===== config.mk =====
export PLATFORM = ihp-sg13g2
export DESIGN_NAME = ones_window_counter_flat
export DESIGN_NICKNAME = d
export VERILOG_FILES = /design/src/rtl/ones_window_counter_pkg.sv /design/src/rtl/ones_window_counter_if.sv /design/src/rtl/ones_window_counter.sv /design/src/flat_wrapper.sv
export SDC_FILE = /design/constraint.sdc
export NUM_CORES = 1
export LEC_CHECK = 0
export BUFFER_PORTS_ARGS = -buffer_cell sg13g2_buf_2
export CAP_MARGIN = 40
export CORE_AREA = 20 20 83 86
export CTS_BUF_LIST = sg13g2_buf_8
export CTS_CLUSTER_SIZE = 8
export DETAILED_ROUTE_END_ITERATION = 8
export DIE_AREA = 0 0 103 106
export GPL_TIMING_DRIVEN = 0
export HOLD_SLACK_MARGIN = 0.1
export PLACE_DENSITY = 0.54
export RECOVER_POWER = 100
export SYNTH_ARGS = -nofsm -noshare
export SYNTH_HDL_FRONTEND = slang
export SYNTH_SLANG_ARGS = --single-unit
export TNS_END_PERCENT = 5

===== constraint.sdc =====
create_clock -name clk -period 0.95 [get_ports clk]
set_input_delay 0.2375 -clock clk [delete_from_list [all_inputs] [get_ports clk]]
set_output_delay 0.2375 -clock clk [all_outputs]
set_load 0.005 [all_outputs]

===== src/rtl/ones_window_counter_pkg.sv =====
// Shared types and constants for the windowed ones counter feeding the 3-bit rounder.
package ones_window_counter_pkg;

    localparam int unsigned CNT_W      = 3;
    localparam int unsigned WINDOW_MAX = 7;

    typedef enum logic {
        ACCUM = 1'b0,
        HOLD  = 1'b1
    } state_t;

    function automatic bit window_legal(input int unsigned w);
        return (w >= 1) && (w <= WINDOW_MAX);
    endfunction

endpackage


===== src/rtl/ones_window_counter_if.sv =====
// Sample-in / count-out handshake bundle for ones_window_counter.
interface ones_window_counter_if;
    import ones_window_counter_pkg::*;

    logic             bit_in;
    logic             bit_valid;
    logic             bit_ready;
    logic [CNT_W-1:0] cnt_out;
    logic             cnt_valid;
    logic             cnt_ready;

    // master: the surrounding sample source and count sink
    modport master (
        output bit_in, bit_valid, cnt_ready,
        input  bit_ready, cnt_out, cnt_valid
    );

    modport slave (
        input  bit_in, bit_valid, cnt_ready,
        output bit_ready, cnt_out, cnt_valid
    );

endinterface


===== src/rtl/ones_window_counter.sv =====
// Counts ones over WINDOW accepted serial samples and presents the 3-bit count
// under valid/ready backpressure.
module ones_window_counter
    import ones_window_counter_pkg::*;
#(
    parameter int unsigned WINDOW = 7
) (
    input  logic                 clk,
    input  logic                 rst,
    ones_window_counter_if.slave bus
);

    if (!window_legal(WINDOW)) begin : g_window_check
        $error("ones_window_counter: WINDOW=%0d outside 1..%0d", WINDOW, WINDOW_MAX);
    end

    localparam logic [CNT_W-1:0] LAST_IDX = CNT_W'(WINDOW - 1);

    state_t           state_q, state_d;
    logic [CNT_W-1:0] acc_q, acc_d;
    logic [CNT_W-1:0] idx_q, idx_d;
    logic [CNT_W-1:0] cnt_q, cnt_d;
    logic             valid_q, valid_d;
    logic [CNT_W-1:0] acc_plus;
    logic             accept;
    logic             xfer;
    logic             last;

    // bit_ready depends only on state and cnt_ready, never on bit_valid
    assign bus.bit_ready = (state_q == ACCUM) ? 1'b1 : bus.cnt_ready;
    assign bus.cnt_out   = cnt_q;
    assign bus.cnt_valid = valid_q;

    assign accept   = bus.bit_valid & bus.bit_ready;
    assign xfer     = valid_q & bus.cnt_ready;
    assign last     = (idx_q == LAST_IDX);
    assign acc_plus = acc_q + CNT_W'(bus.bit_in);

    always_comb begin
        state_d = state_q;
        acc_d   = acc_q;
        idx_d   = idx_q;
        cnt_d   = cnt_q;
        valid_d = valid_q;
        unique case (state_q)
            ACCUM: begin
                if (accept) begin
                    if (last) begin
                        cnt_d   = acc_plus;
                        valid_d = 1'b1;
                        acc_d   = '0;
                        idx_d   = '0;
                        state_d = HOLD;
                    end else begin
                        acc_d = acc_plus;
                        idx_d = idx_q + CNT_W'(1);
                    end
                end
            end
            HOLD: begin
                // In HOLD an accept implies a transfer, so a completing sample
                // reloads the count in place and the pending flag stays set.
                if (xfer) begin
                    if (accept && last) begin
                        cnt_d = acc_plus;
                        acc_d = '0;
                        idx_d = '0;
                    end else begin
                        if (accept) begin
                            acc_d = acc_plus;
                            idx_d = idx_q + CNT_W'(1);
                        end
                        valid_d = 1'b0;
                        state_d = ACCUM;
                    end
                end
            end
            default: state_d = ACCUM;
        endcase
    end

    always_ff @(posedge clk) begin
        if (rst) begin
            state_q <= ACCUM;
            acc_q   <= '0;
            idx_q   <= '0;
            cnt_q   <= '0;
            valid_q <= 1'b0;
        end else begin
            state_q <= state_d;
            acc_q   <= acc_d;
            idx_q   <= idx_d;
            cnt_q   <= cnt_d;
            valid_q <= valid_d;
        end
    end

endmodule


===== src/flat_wrapper.sv =====
// flat-port wrapper written by rule: the top's interface ports become plain ports
module ones_window_counter_flat import ones_window_counter_pkg::*;
#(
    parameter int unsigned WINDOW = 7
)
  (clk, rst, bus_bit_in, bus_bit_valid, bus_cnt_ready, bus_bit_ready, bus_cnt_out, bus_cnt_valid);
  ones_window_counter_if bus_i ();
  input  logic clk;
  input  logic rst;
  input wire logic [$bits(bus_i.bit_in)-1:0] bus_bit_in;
  input wire logic [$bits(bus_i.bit_valid)-1:0] bus_bit_valid;
  input wire logic [$bits(bus_i.cnt_ready)-1:0] bus_cnt_ready;
  output wire logic [$bits(bus_i.bit_ready)-1:0] bus_bit_ready;
  output wire logic [$bits(bus_i.cnt_out)-1:0] bus_cnt_out;
  output wire logic [$bits(bus_i.cnt_valid)-1:0] bus_cnt_valid;
  assign bus_i.bit_in = bus_bit_in;
  assign bus_i.bit_valid = bus_bit_valid;
  assign bus_i.cnt_ready = bus_cnt_ready;
  assign bus_bit_ready = bus_i.bit_ready;
  assign bus_cnt_out = bus_i.cnt_out;
  assign bus_cnt_valid = bus_i.cnt_valid;
  ones_window_counter #(.WINDOW(WINDOW)) u_core (.clk(clk), .rst(rst), .bus(bus_i));
endmodule

# Word-level counts from Yosys, hierarchy flattened
# Index checks and enable logic that the tools add are counted.
totals:
  reg_bits: 11
  output_inout_bits: 5
  in_bits: 5
  wordCells: 49
classes:
  n_eq_ne: 7
  n_mux: 28
  bitwise_logic: 3
  add_sub_neg: 2
  reduce_logical: 4
op_table:
  columns: ["operator", "count"]
  rows:
  - ["3-bit two-way mux", 14]
  - ["3-bit case mux with 2 select lines", 3]
  - ["1-bit two-way mux", 9]
  - ["4-bit AND reduction", 2]
  - ["2-bit != test (second input constant)", 3]
  - ["2-bit by 1-bit != test with 1-bit output (second input constant)", 2]
  - ["1-bit case mux with 2 select lines", 2]
  - ["3-bit by 1-bit adder with 3-bit output", 1]
  - ["3-bit by 1-bit adder with 3-bit output (second input constant)", 1]
  - ["3-bit == test (second input constant)", 1]
  - ["3-bit != test (second input constant)", 1]
  - ["3-bit AND reduction", 1]
  - ["1-bit bitwise AND", 2]
  - ["1-bit logical AND", 1]
  - ["1-bit NOT", 1]

# Longest topological paths before layout
# Gate-level depths: netlist (run 1).
logic_depth:
  word_depth: 6
  mapped_depth: 5
  mapped_depth_nobuf: 4

# Least setup slack after synthesis (run 1)
# No wires, ideal clock.
synth_path:
  path_kind: "input-to-reg"
  startpoint: "in bus_cnt_ready"
  endpoint: "reg u_core.idx_q[2]"
  path_slack_ps: 89
  n_path_buf: 1
  t_arrival_ps: 735
  required_time_ps: 824
  cell_stages: 5
  path_cell_list: "nand2_1 > a21o_1 > buf_4 > or3_1 > a21oi_1"
synth_between:
  elab_chain_len: 6
  elab_cells_between_ends: 11
synth_lines:
  columns: ["element", "line", "rtl"]
  rows:
  - ["start, declared", "flat_wrapper.sv:12", "input wire logic [$bits(bus_i.cnt_ready)-1:0] bus_cnt_ready;"]
  - ["1-bit two-way mux", "ones_window_counter.sv:30", "assign bus.bit_ready = (state_q == ACCUM) ? 1'b1 : bus.cnt_ready;"]
  - ["1-bit bitwise AND", "ones_window_counter.sv:34", "assign accept = bus.bit_valid & bus.bit_ready;"]
  - ["1-bit logical AND", "ones_window_counter.sv:64", "if (accept && last) begin"]
  - ["3-bit two-way mux", "ones_window_counter.sv:64", null]
  - ["3-bit two-way mux", "ones_window_counter.sv:63", "if (xfer) begin"]
  - ["3-bit case mux with 2 select lines", "ones_window_counter.sv:45", "unique case (state_q)"]
  - ["end signal, assigned", "ones_window_counter.sv:92", "idx_q <= idx_d;"]
  - ["end, declared", "ones_window_counter.sv:21", "logic [CNT_W-1:0] idx_q, idx_d;"]
# Parallel ways exist; a longest one is shown, timed or not. The select of a mux whose other input is x is not followed.
# A chain may end at the register's enable or synchronous reset.

# Worst setup path after layout (run 1)
layout_path:
  startpoint: "reg u_core.valid_q, in the netlist u_core.bus.cnt_valid"
  endpoint: "reg u_core.idx_q[2]"
layout_between:
  elab_chain_len: 3
layout_lines:
  columns: ["element", "line", "rtl"]
  rows:
  - ["start, declared", "ones_window_counter.sv:23", "logic valid_q, valid_d;"]
  - ["start signal, assigned", "ones_window_counter.sv:94", "valid_q <= valid_d;"]
  - ["1-bit bitwise AND", "ones_window_counter.sv:35", "assign xfer = valid_q & bus.cnt_ready;"]
  - ["2-bit != test (no line)", null, null]
  - ["3-bit AND reduction (no line)", null, null]
# Every way passes these cells.

==> impl_metrics.env, run 1 <==
export IMPL_cp_required_ns=0.95
export IMPL_ctsHoldBuffers=0
export IMPL_p_leak_nw=149.3
export IMPL_hold_class="in -> reg"
export IMPL_gp_congestion=0.4698
export IMPL_cp_max_fo=8
export IMPL_final_core_util_pct=38.08
export IMPL_grt_max_degree=9
export IMPL_routed_via_density=5.412
export IMPL_setup_viol=0
export IMPL_numCtsBuffers=3
export IMPL_worstSkewPairLatency_ns=0.13
export IMPL_detailed_place_area_sq_um=1261
export IMPL_synth_xor_area_share_pct=1.329
export IMPL_synth_area_leaders="dfrbpq_1 49%, a21oi_1 8.3%, nand2_1 5.3%, nand3b_1 3.5%, nand3_1 3.3%"
export IMPL_synthMuxAreaShare_pct=0
export IMPL_busiest_layer="Metal2"
export IMPL_startpoint_type="register"
export IMPL_slew_viol_final=0
export IMPL_use_metal3_pct=3.423
export IMPL_finalHoldViolations=0
export IMPL_syn_area_sq_um=1092
export IMPL_final_setup_worst_slack_ns=0.05373
export IMPL_synth_top_area_cell="dfrbpq_1"
export IMPL_syn2layout_area_growth_pct=31.56
export IMPL_nWellTaps=0
export IMPL_p_per_area_nw_per_um2=749.7
export IMPL_max_vdd_ir_drop_uv=2306
export IMPL_antenna_found_initial=0
export IMPL_fillCellCount=255
export IMPL_hpwl_mm=1.357
export IMPL_grt_usage_pct=2.582
export IMPL_rows=16
export IMPL_clkTransAtPathRegs_ns=0.03
export IMPL_synth_compound_area_share_pct=17.10
export IMPL_arrival_ns=0.89
export IMPL_holdWs_ns=0.2364
export IMPL_maxCapViolations=0
export IMPL_insertedDiodeCount=0
export IMPL_drtPass1Iterations=4
export IMPL_cts_max_path_buffers=2
export IMPL_root_buffer="buf_8"
export IMPL_die_y_um=106
export IMPL_drt_iter0_markers=23
export IMPL_regArea_sq_um=546.1
export IMPL_start_util_pct=28.94
export IMPL_yosys_warnings=1
export IMPL_yosysUniqueCellTypes=23
export IMPL_route_antenna_remaining_nets=0
export IMPL_num_io_pins=10
export IMPL_drive_gt1_share_pct=18.63
export IMPL_totalWireLength_mm=1.906
export IMPL_max_slew_margin_pct=92.80
export IMPL_clock_sinks=11
export IMPL_grt_overflow_total=0
export IMPL_synth_area_per_cell_sq_um=15.83
export IMPL_multi_input_area_sq_um=524.4
export IMPL_period_share_pct=94.34
export IMPL_nNetsFinal=108
export IMPL_tightest_slew_ns=0.1806
export IMPL_drv_fanout=0
export IMPL_portBuffers=9
export IMPL_outcome="finished, final reports clean"
export IMPL_dp_slack_ns=-0.1940
export IMPL_synthSimpleGateAreaFrac_pct=27.25
export IMPL_critPathKind="reg -> reg"
export IMPL_wl_per_cell_um=18.69
export IMPL_power_mw=1.077
export IMPL_h_tree_depth=1
export IMPL_final_common_cell="buf_1"
export IMPL_route_vias_total=552
export IMPL_grt_use_metal4_pct=0
export IMPL_final_cell_mix="14 x buf_1, 11 x tiehi, 10 x a21oi_1"
export IMPL_ys_ff_latch=11
export IMPL_synthCells=69
export IMPL_worstSetupEndpointType="register"
export IMPL_rsz0062_at_grt="yes"
export IMPL_synth_seq_area_share_pct=49.34
export IMPL_fin_skew_ns=0.001058
export IMPL_cts_tree="built"
export IMPL_die_w_um=103
export IMPL_fin_area_sq_um=1437
export IMPL_core_sq_um=3774
export IMPL_drc=0
export IMPL_fin_crit_ns=0.8963
export IMPL_synth_ff_type="dfrbpq_1"
export IMPL_synth_top_cell_area_share_pct=49.34
export IMPL_synth_comb_area_leader="simple AND/OR/NAND/NOR gates"
export IMPL_grt_pass1_wl_mm=3.038
export IMPL_fmax_ghz=1.116
export IMPL_grtUsagemetal2_pct=7.540
export IMPL_grt_pass1_vias=519
export IMPL_die_area_sq_um=10920
worst max-delay path, stage by stage (launching register included):
cell	delay, ns
dfrbpq_2	0.20
nand2_2	0.06
a21o_1	0.13
buf_4	0.08
buf_8	0.08
or3_1	0.14
a21oi_1	0.07
worst paths after layout:
path	cells after the start	slack, ns	from	end
worst min-delay path	2	0.24	rst	u_core.bus.cnt_out[0]
worst max-delay path	6	0.05	u_core.bus.cnt_valid	u_core.idx_q[2]
worst max register to register	6	0.05	u_core.bus.cnt_valid	u_core.idx_q[2]
worst min register to register	2	0.29	u_core.bus.cnt_out[2]	u_core.bus.cnt_out[2]
synthesized netlist by cell type, types with 2 or more instances:
| cell | n |
|---|---|
| nor2_1 | 3 |
| nor4_1 | 2 |
| nand2_1 | 8 |
| or2_1 | 2 |
| buf_4 | 2 |
| nor3_1 | 4 |
| nor2b_1 | 2 |
| a21oi_1 | 10 |
| a22oi_1 | 3 |
| inv_1 | 2 |
| a21o_1 | 2 |
| nand3b_1 | 3 |
| nand3_1 | 4 |
| dfrbpq_1 | 11 |
| and2_1 | 3 |
cell families after synthesis:
kind of cell,after synthesis
and+or+nand+nor,33
AOI/OAI and AO/OA,18
DFF,11
buffers and inverters,5
xor gates and xnor gates,1
other,1
flip-flops by register name (all words and copies together), names as in the netlist:
register,cells
u_core.bus.cnt_out,3
u_core.idx_q,3
u_core.state_q,1
u_core.acc_q,3
u_core.bus.cnt_valid,1
power breakdown:
group / switching [mW] / internal, mW / total, mW
registers: 0.00782 / 0.646 / 0.654
clock network: 0.120 / 0.236 / 0.356
logic: 0.0359 / 0.0311 / 0.0670
final cells by class:
type,instances,area share (%)
inverters,2,0.7576
clock inverters,1,0.3788
plain buffers,3,2.525
flip-flops and latches,11,38.01
multi-input cells,52,36.49
tie cells,11,5.556
repair buffers,19,11.36
clock buffers,3,4.924
through the flow:
step	std cells	setup TNS (ns)
after CTS	95	0
final	102	0
after detailed placement	90	-1.034
after global placement	88	-0.1833
after global routing	102	-0.008300
after floorplan	79	0
per-layer routing:
layer   vias up  wire length [um]
Metal3       12               782
Metal4        0                65
Metal5        -                 0
Metal2      232              1058
Metal1      308                 -
what timing repair did:
action / 4_1_cts / 5_1_grt
setup buffers: 1 / 7
gates resized for setup: 4 / 6
pin swaps: 0 / 3
setup endpoints to repair: 7 / 7
gates cloned: 0 / 0
(Power assumes the default switching activity.)
==> run 2, diff against run 1 <==
- ABC_AREA: default -> 1
- clock period: 0.95 -> 1.1 ns (I/O delays scaled with it)
==> impl_metrics.env, run 2 <==
export IMPL_outcome="finished, final reports clean"
export IMPL_clkTransAtPathRegs_ns=0.03
export IMPL_setup_viol=0
export IMPL_yosysUniqueCellTypes=16
export IMPL_totalWireLength_mm=1.689
export IMPL_p_seq_share_pct=61.9
export IMPL_final_common_cell="nand2_1"
export IMPL_drv_fanout=0
export IMPL_portBuffers=9
export IMPL_hpwl_mm=1.388
export IMPL_dpl_cell_count=96
export IMPL_yosys_top_cells_count="20 x nand2_1, 11 x dfrbpq_1, 10 x a21oi_1"
export IMPL_arrival_ns=0.92
export IMPL_cp_required_ns=1.10
export IMPL_critPathKind="reg -> reg"
export IMPL_layout_cells_non_filler=100
export IMPL_syn2layout_area_growth_pct=20.95
export IMPL_grt_pass1_wl_mm=2.757
export IMPL_synth_seq_area_share_pct=50.17
export IMPL_fmax_ghz=1.088
export IMPL_worstHoldEndpoint="u_core.bus.cnt_out[0]"
export IMPL_tightest_slew_ns=0.2168
export IMPL_antenna_found_initial=0
export IMPL_max_slew_margin_pct=91.35
export IMPL_synth_area_leaders="dfrbpq_1 50%, nand2_1 14%, a21oi_1 8.4%, nand3_1 5.9%, inv_1 4.6%"
export IMPL_final_core_util_pct=34.42
export IMPL_worstSetupEndpointType="register"
export IMPL_cp_max_fo=5
export IMPL_drc=0
export IMPL_hold_start="u_core.bus.cnt_out[0]"
export IMPL_power_frac_comb_pct=4.4
export IMPL_yosys_warnings=1
export IMPL_route_antenna_remaining_nets=0
export IMPL_swShare_pct=14.65
export IMPL_grt_overflow_total=0
export IMPL_rsz0062_at_grt="no"
export IMPL_grt_pass1_vias=473
export IMPL_die_area_sq_um=10920
export IMPL_finalHoldViolations=0
export IMPL_drtPass1Iterations=3
export IMPL_worstSkewPairLatency_ns=0.12
export IMPL_rrSetupSlack_ns=0.18
export IMPL_hold_class="reg -> reg"
export IMPL_fin_crit_ns=0.9190
export IMPL_route_vias_total=475
export IMPL_min_path_cells=2
export IMPL_syn_area_sq_um=1074
export IMPL_synth_top_area_cell="dfrbpq_1"
export IMPL_numCtsBuffers=3
export IMPL_power_internal_mw=0.7724
export IMPL_synth_ff_type="dfrbpq_1"
export IMPL_yosysMostFrequentCell="nand2_1"
export IMPL_insertedDiodeCount=0
export IMPL_routed_via_density=4.750
export IMPL_die_y_um=106
export IMPL_cts_max_path_buffers=2
export IMPL_drt_iter0_markers=13
export IMPL_start_util_pct=28.46
export IMPL_wl_per_cell_um=16.89
export IMPL_ys_ff_latch=11
export IMPL_maxCapViolations=0
export IMPL_power_mw=0.9052
export IMPL_p_per_area_nw_per_um2=696.8
export IMPL_gp_congestion=0.4574
export IMPL_fin_skew_ns=0.001317
export IMPL_synthCells=76
export IMPL_reg2reg_depth=5
export IMPL_drt_metal2_wl_mm=1.101
export IMPL_grt_usage_pct=2.341
export IMPL_root_buffer="buf_8"
export IMPL_period_share_pct=83.55
export IMPL_nNetsFinal=106
export IMPL_max_vdd_ir_drop_uv=3304
export IMPL_r2r_end="u_core.bus.cnt_out[0]"
export IMPL_p_sw_mw=0.1326
export IMPL_h_tree_depth=1
export IMPL_drive_gt1_share_pct=11.00
export IMPL_p_leak_nw=155.2
export IMPL_tns_ns=0
export IMPL_slew_viol_final=0
export IMPL_num_io_pins=10
export IMPL_startpoint_type="register"
export IMPL_core_sq_um=3774
export IMPL_clock_sinks=11
export IMPL_synth_top_cell_area_share_pct=50.17
export IMPL_dr_wl_metal3_um=574
export IMPL_die_w_um=103
export IMPL_synth_area_per_cell_sq_um=14.13
export IMPL_grt_max_degree=9
export IMPL_r2r_start="u_core.idx_q[2]"
export IMPL_wl_metal4_um=13
export IMPL_cts_tree="built"
export IMPL_cts_setup_buffers=0
export IMPL_ctsHoldBuffers=0
export IMPL_rows=16
export IMPL_post_cts_resized=0
export IMPL_clock_power_share_pct=33.7
export IMPL_final_cell_mix="21 x nand2_1, 11 x dfrbpq_1, 11 x tiehi"
export IMPL_nWellTaps=0
==> run 2: changes by cell type in the layout (fill, tap and decap cells not counted), sizes merged, moves of 3 or more <==
cell / delta
nand2: +14
buf: -12
inv: +8
a22oi: -3
and2: -3
nand3: +3
nand3b: -3
==> run 2: cells by family (layout without fill, tap and decap cells) <==
family / count (synthesis) / after routing / share of synthesized area (%)
and+or+nand+nor: 38 / 38 / 28.89
DFF: 11 / 11 / 50.17
other: 1 / 11 / 0.6757
AOI/OAI and AO/OA: 13 / 13 / 10.98
xor gates and xnor gates: 3 / 3 / 4.054
buffers and inverters: 10 / 24 / 5.236
==> run 2: per-stage QoR <==
stage          setup slack, ns  hold slack, ns  instance area, sq um
2_1_floorplan           0.2645          0.2726                  1147
6_report                0.1810          0.2826                  1299
4_1_cts                 0.1789          0.2895                  1312
5_1_grt                0.04777          0.3083                  1299
3_3_place_gp           0.07679          0.2799                  1228
3_5_place_dp           0.05794          0.2803                  1236
==> run 2: metal layers <==
metal   track usage, %  part of all wire, %  vias up
Metal4               0                 0.77        0
Metal2           7.264                   65      186
Metal1               -                    -      287
Metal3           2.798                   34        2
Metal5               0                    0        -
==> run 2: area by class of cell <==
| cell class | count | area [sq um] |
|---|---|---|
| Sequential cell | 11 | 538.9 |
| Fill cell | 266 | 2475 |
| Inverter | 10 | 56.25 |
| Clock inverter | 1 | 5.443 |
| Multi-Input combinational cell | 54 | 468.1 |
| Timing Repair Buffer | 10 | 79.83 |
| Tie cell | 11 | 79.83 |
| Clock buffer | 3 | 70.76 |
==> run 2: power by group through the flow <==
stage / Combinational (mW) / Sequential [mW] / Clock (mW)
detailed placement: 0.0394 / 0.565 / 0
CTS: 0.0395 / 0.560 / 0.316
finish: 0.0398 / 0.560 / 0.305
floorplan: 0.0248 / 0.564 / 0
global placement: 0.0376 / 0.565 / 0
global route: 0.0448 / 0.561 / 0.332
==> run 2: critical path, stage by stage, from the launching register on <==
cell      delay (ns)
dfrbpq_1        0.21
nand2_1         0.10
nor2_2          0.08
nand3_1         0.21
o21ai_1         0.16
a21oi_1         0.05
==> run 2: how the worst max path moves through the flow <==
stage	startpoint	to	slack [ns]
after floorplan	bus_cnt_ready	u_core.bus.cnt_out[0]	0.26
after global placement	bus_cnt_ready	u_core.acc_q[2]	0.08
after detailed placement	bus_cnt_ready	u_core.acc_q[2]	0.06
after CTS	u_core.idx_q[2]	u_core.bus.cnt_out[0]	0.18
after global routing	u_core.idx_q[2]	u_core.bus.cnt_out[0]	0.05
final	u_core.idx_q[2]	u_core.bus.cnt_out[0]	0.18
==> run 3, diff against run 2 <==
- PLACE_DENSITY: 0.54 -> 0.55
- clock period: 1.1 -> 0.8 ns (I/O delays scaled with it)
==> impl_metrics.env, run 3 (synthesized netlist as in run 2, its figures left out) <==
export IMPL_outcome="finished, final reports clean"
export IMPL_grt_usage_pct=2.726
export IMPL_num_io_pins=10
export IMPL_dr_wl_metal3_um=665
export IMPL_die_area_sq_um=10920
export IMPL_drive_gt1_share_pct=32.46
export IMPL_setup_viol=0
export IMPL_die_y_um=106
export IMPL_worstSkewPairLatency_ns=0.13
export IMPL_hpwl_mm=1.397
export IMPL_final_common_cell="buf_1"
export IMPL_rows=16
export IMPL_fmax_ghz=1.251
export IMPL_finalHoldViolations=0
export IMPL_power_mw=1.266
export IMPL_core_sq_um=3774
export IMPL_hold_class="in -> reg"
export IMPL_totalWireLength_mm=2.033
export IMPL_grt_overflow_total=0
export IMPL_nWellTaps=0
export IMPL_startpoint_type="register"
export IMPL_drc=0
export IMPL_clock_sinks=11
export IMPL_route_antenna_remaining_nets=0
export IMPL_critPathKind="reg -> reg"
export IMPL_layout_cells_non_filler=114
export IMPL_highest_layer="Metal4"
export IMPL_tightest_slew_ns=0.2011
export IMPL_detailed_place_area_sq_um=1236
export IMPL_clkTransAtPathRegs_ns=0.03
export IMPL_start_util_pct=28.46
export IMPL_drt_metal2_wl_mm=1.309
export IMPL_regArea_sq_um=547.9
export IMPL_nNetsFinal=120
export IMPL_fin_crit_ns=0.7993
export IMPL_h_tree_depth=1
export IMPL_fin_area_sq_um=1515
export IMPL_routed_via_density=4.912
export IMPL_cts_max_path_buffers=2
export IMPL_drv_fanout=0
export IMPL_cp_required_ns=0.80
export IMPL_ctsHoldBuffers=0
export IMPL_cts_tree="built"
export IMPL_max_vdd_ir_drop_uv=4584
export IMPL_route_vias_total=560
export IMPL_slew_viol_final=0
export IMPL_tns_ns=0
export IMPL_cp_max_fo=5
export IMPL_gp_congestion=0.4584
export IMPL_drtPass1Iterations=4
export IMPL_antenna_found_initial=0
export IMPL_rsz0062_at_grt="yes"
export IMPL_dpl_cell_count=96
export IMPL_period_share_pct=99.92
export IMPL_wl_metal4_um=58
export IMPL_drt_iter0_markers=18
export IMPL_fillCellCount=255
export IMPL_arrival_ns=0.80
export IMPL_p_per_area_nw_per_um2=835.7
export IMPL_wl_per_cell_um=17.83
export IMPL_grt_pass1_vias=575
export IMPL_insertedDiodeCount=0
export IMPL_fin_skew_ns=0.0009816
export IMPL_die_w_um=103
export IMPL_grt_max_degree=9
export IMPL_root_buffer="buf_8"
export IMPL_multi_input_area_sq_um=535.2
export IMPL_p_leak_nw=145.5
export IMPL_worstSetupEndpointType="register"
export IMPL_numCtsBuffers=3
export IMPL_syn2layout_area_growth_pct=41.05
export IMPL_max_slew_margin_pct=91.98
export IMPL_final_cell_mix="15 x buf_1, 12 x nand2_1, 11 x tiehi"
export IMPL_portBuffers=9
export IMPL_maxCapViolations=0
export IMPL_grt_pass1_wl_mm=3.232
[run 3: cell types whose count changed in the layout (fill, tap and decap cells not counted), sizes merged]
cell | before | now
buf | 13 | 27
[run 3: path summary, 6_finish.rpt]
check                             start               endpoint  slack (ns)  depth (start not counted)
setup / recovery        u_core.idx_q[1]  u_core.bus.cnt_out[1]      0.0007                          7
hold / removal                      rst        u_core.idx_q[1]        0.29                          4
setup reg to reg        u_core.idx_q[1]  u_core.bus.cnt_out[1]      0.0007                          7
hold reg to reg   u_core.bus.cnt_out[0]  u_core.bus.cnt_out[0]        0.29                          2
[run 3: worst max-delay path, stage by stage (launching register included)]
cell and delay, ns:
dfrbpq_2 0.19, nand2_2 0.06, nor2_2 0.07, nand3_1 0.09, buf_4 0.11, buf_8 0.08, nand2_2 0.03, a21oi_2 0.04
[run 3: where the power goes]
group	switching [mW]	internal [mW]
clock	0.142	0.280
combinational	0.0435	0.0267
sequential	0.00886	0.765
[run 3: through the flow]
step / setup WS, ns / utilization (%) / hold slack (ns)
after detailed placement: -0.1566 / 32.74 / 0.2889
after global placement: -0.1422 / 32.55 / 0.2802
after CTS: -0.003647 / 37.36 / 0.2888
final: 0.0006579 / 40.14 / 0.2918
after floorplan: 0.03225 / - / 0.2527
after global routing: -0.07018 / 40.14 / 0.3077
[run 3: final cells by class]
class / count / share of cell area (%)
clock buffer: 3 / 4.671
inverter: 10 / 3.952
sequential: 11 / 36.17
tie: 11 / 5.269
clock inverter: 1 / 0.3593
timing repair buffer: 24 / 14.25
multi-input combinational: 54 / 35.33
[run 3: timing repair]
item                       4_1_cts  5_1_grt
pin swaps                        6        8
setup buffers                    9        5
resized for setup                7       16
setup endpoints to repair        9       10
[run 3: layer usage]
metal | vias to the layer above | global-route usage (%)
Metal1 | 317 | -
Metal2 | 231 | 8.460
Metal3 | 12 | 3.061
Metal4 | 0 | 0.2759
Metal5 | - | 0
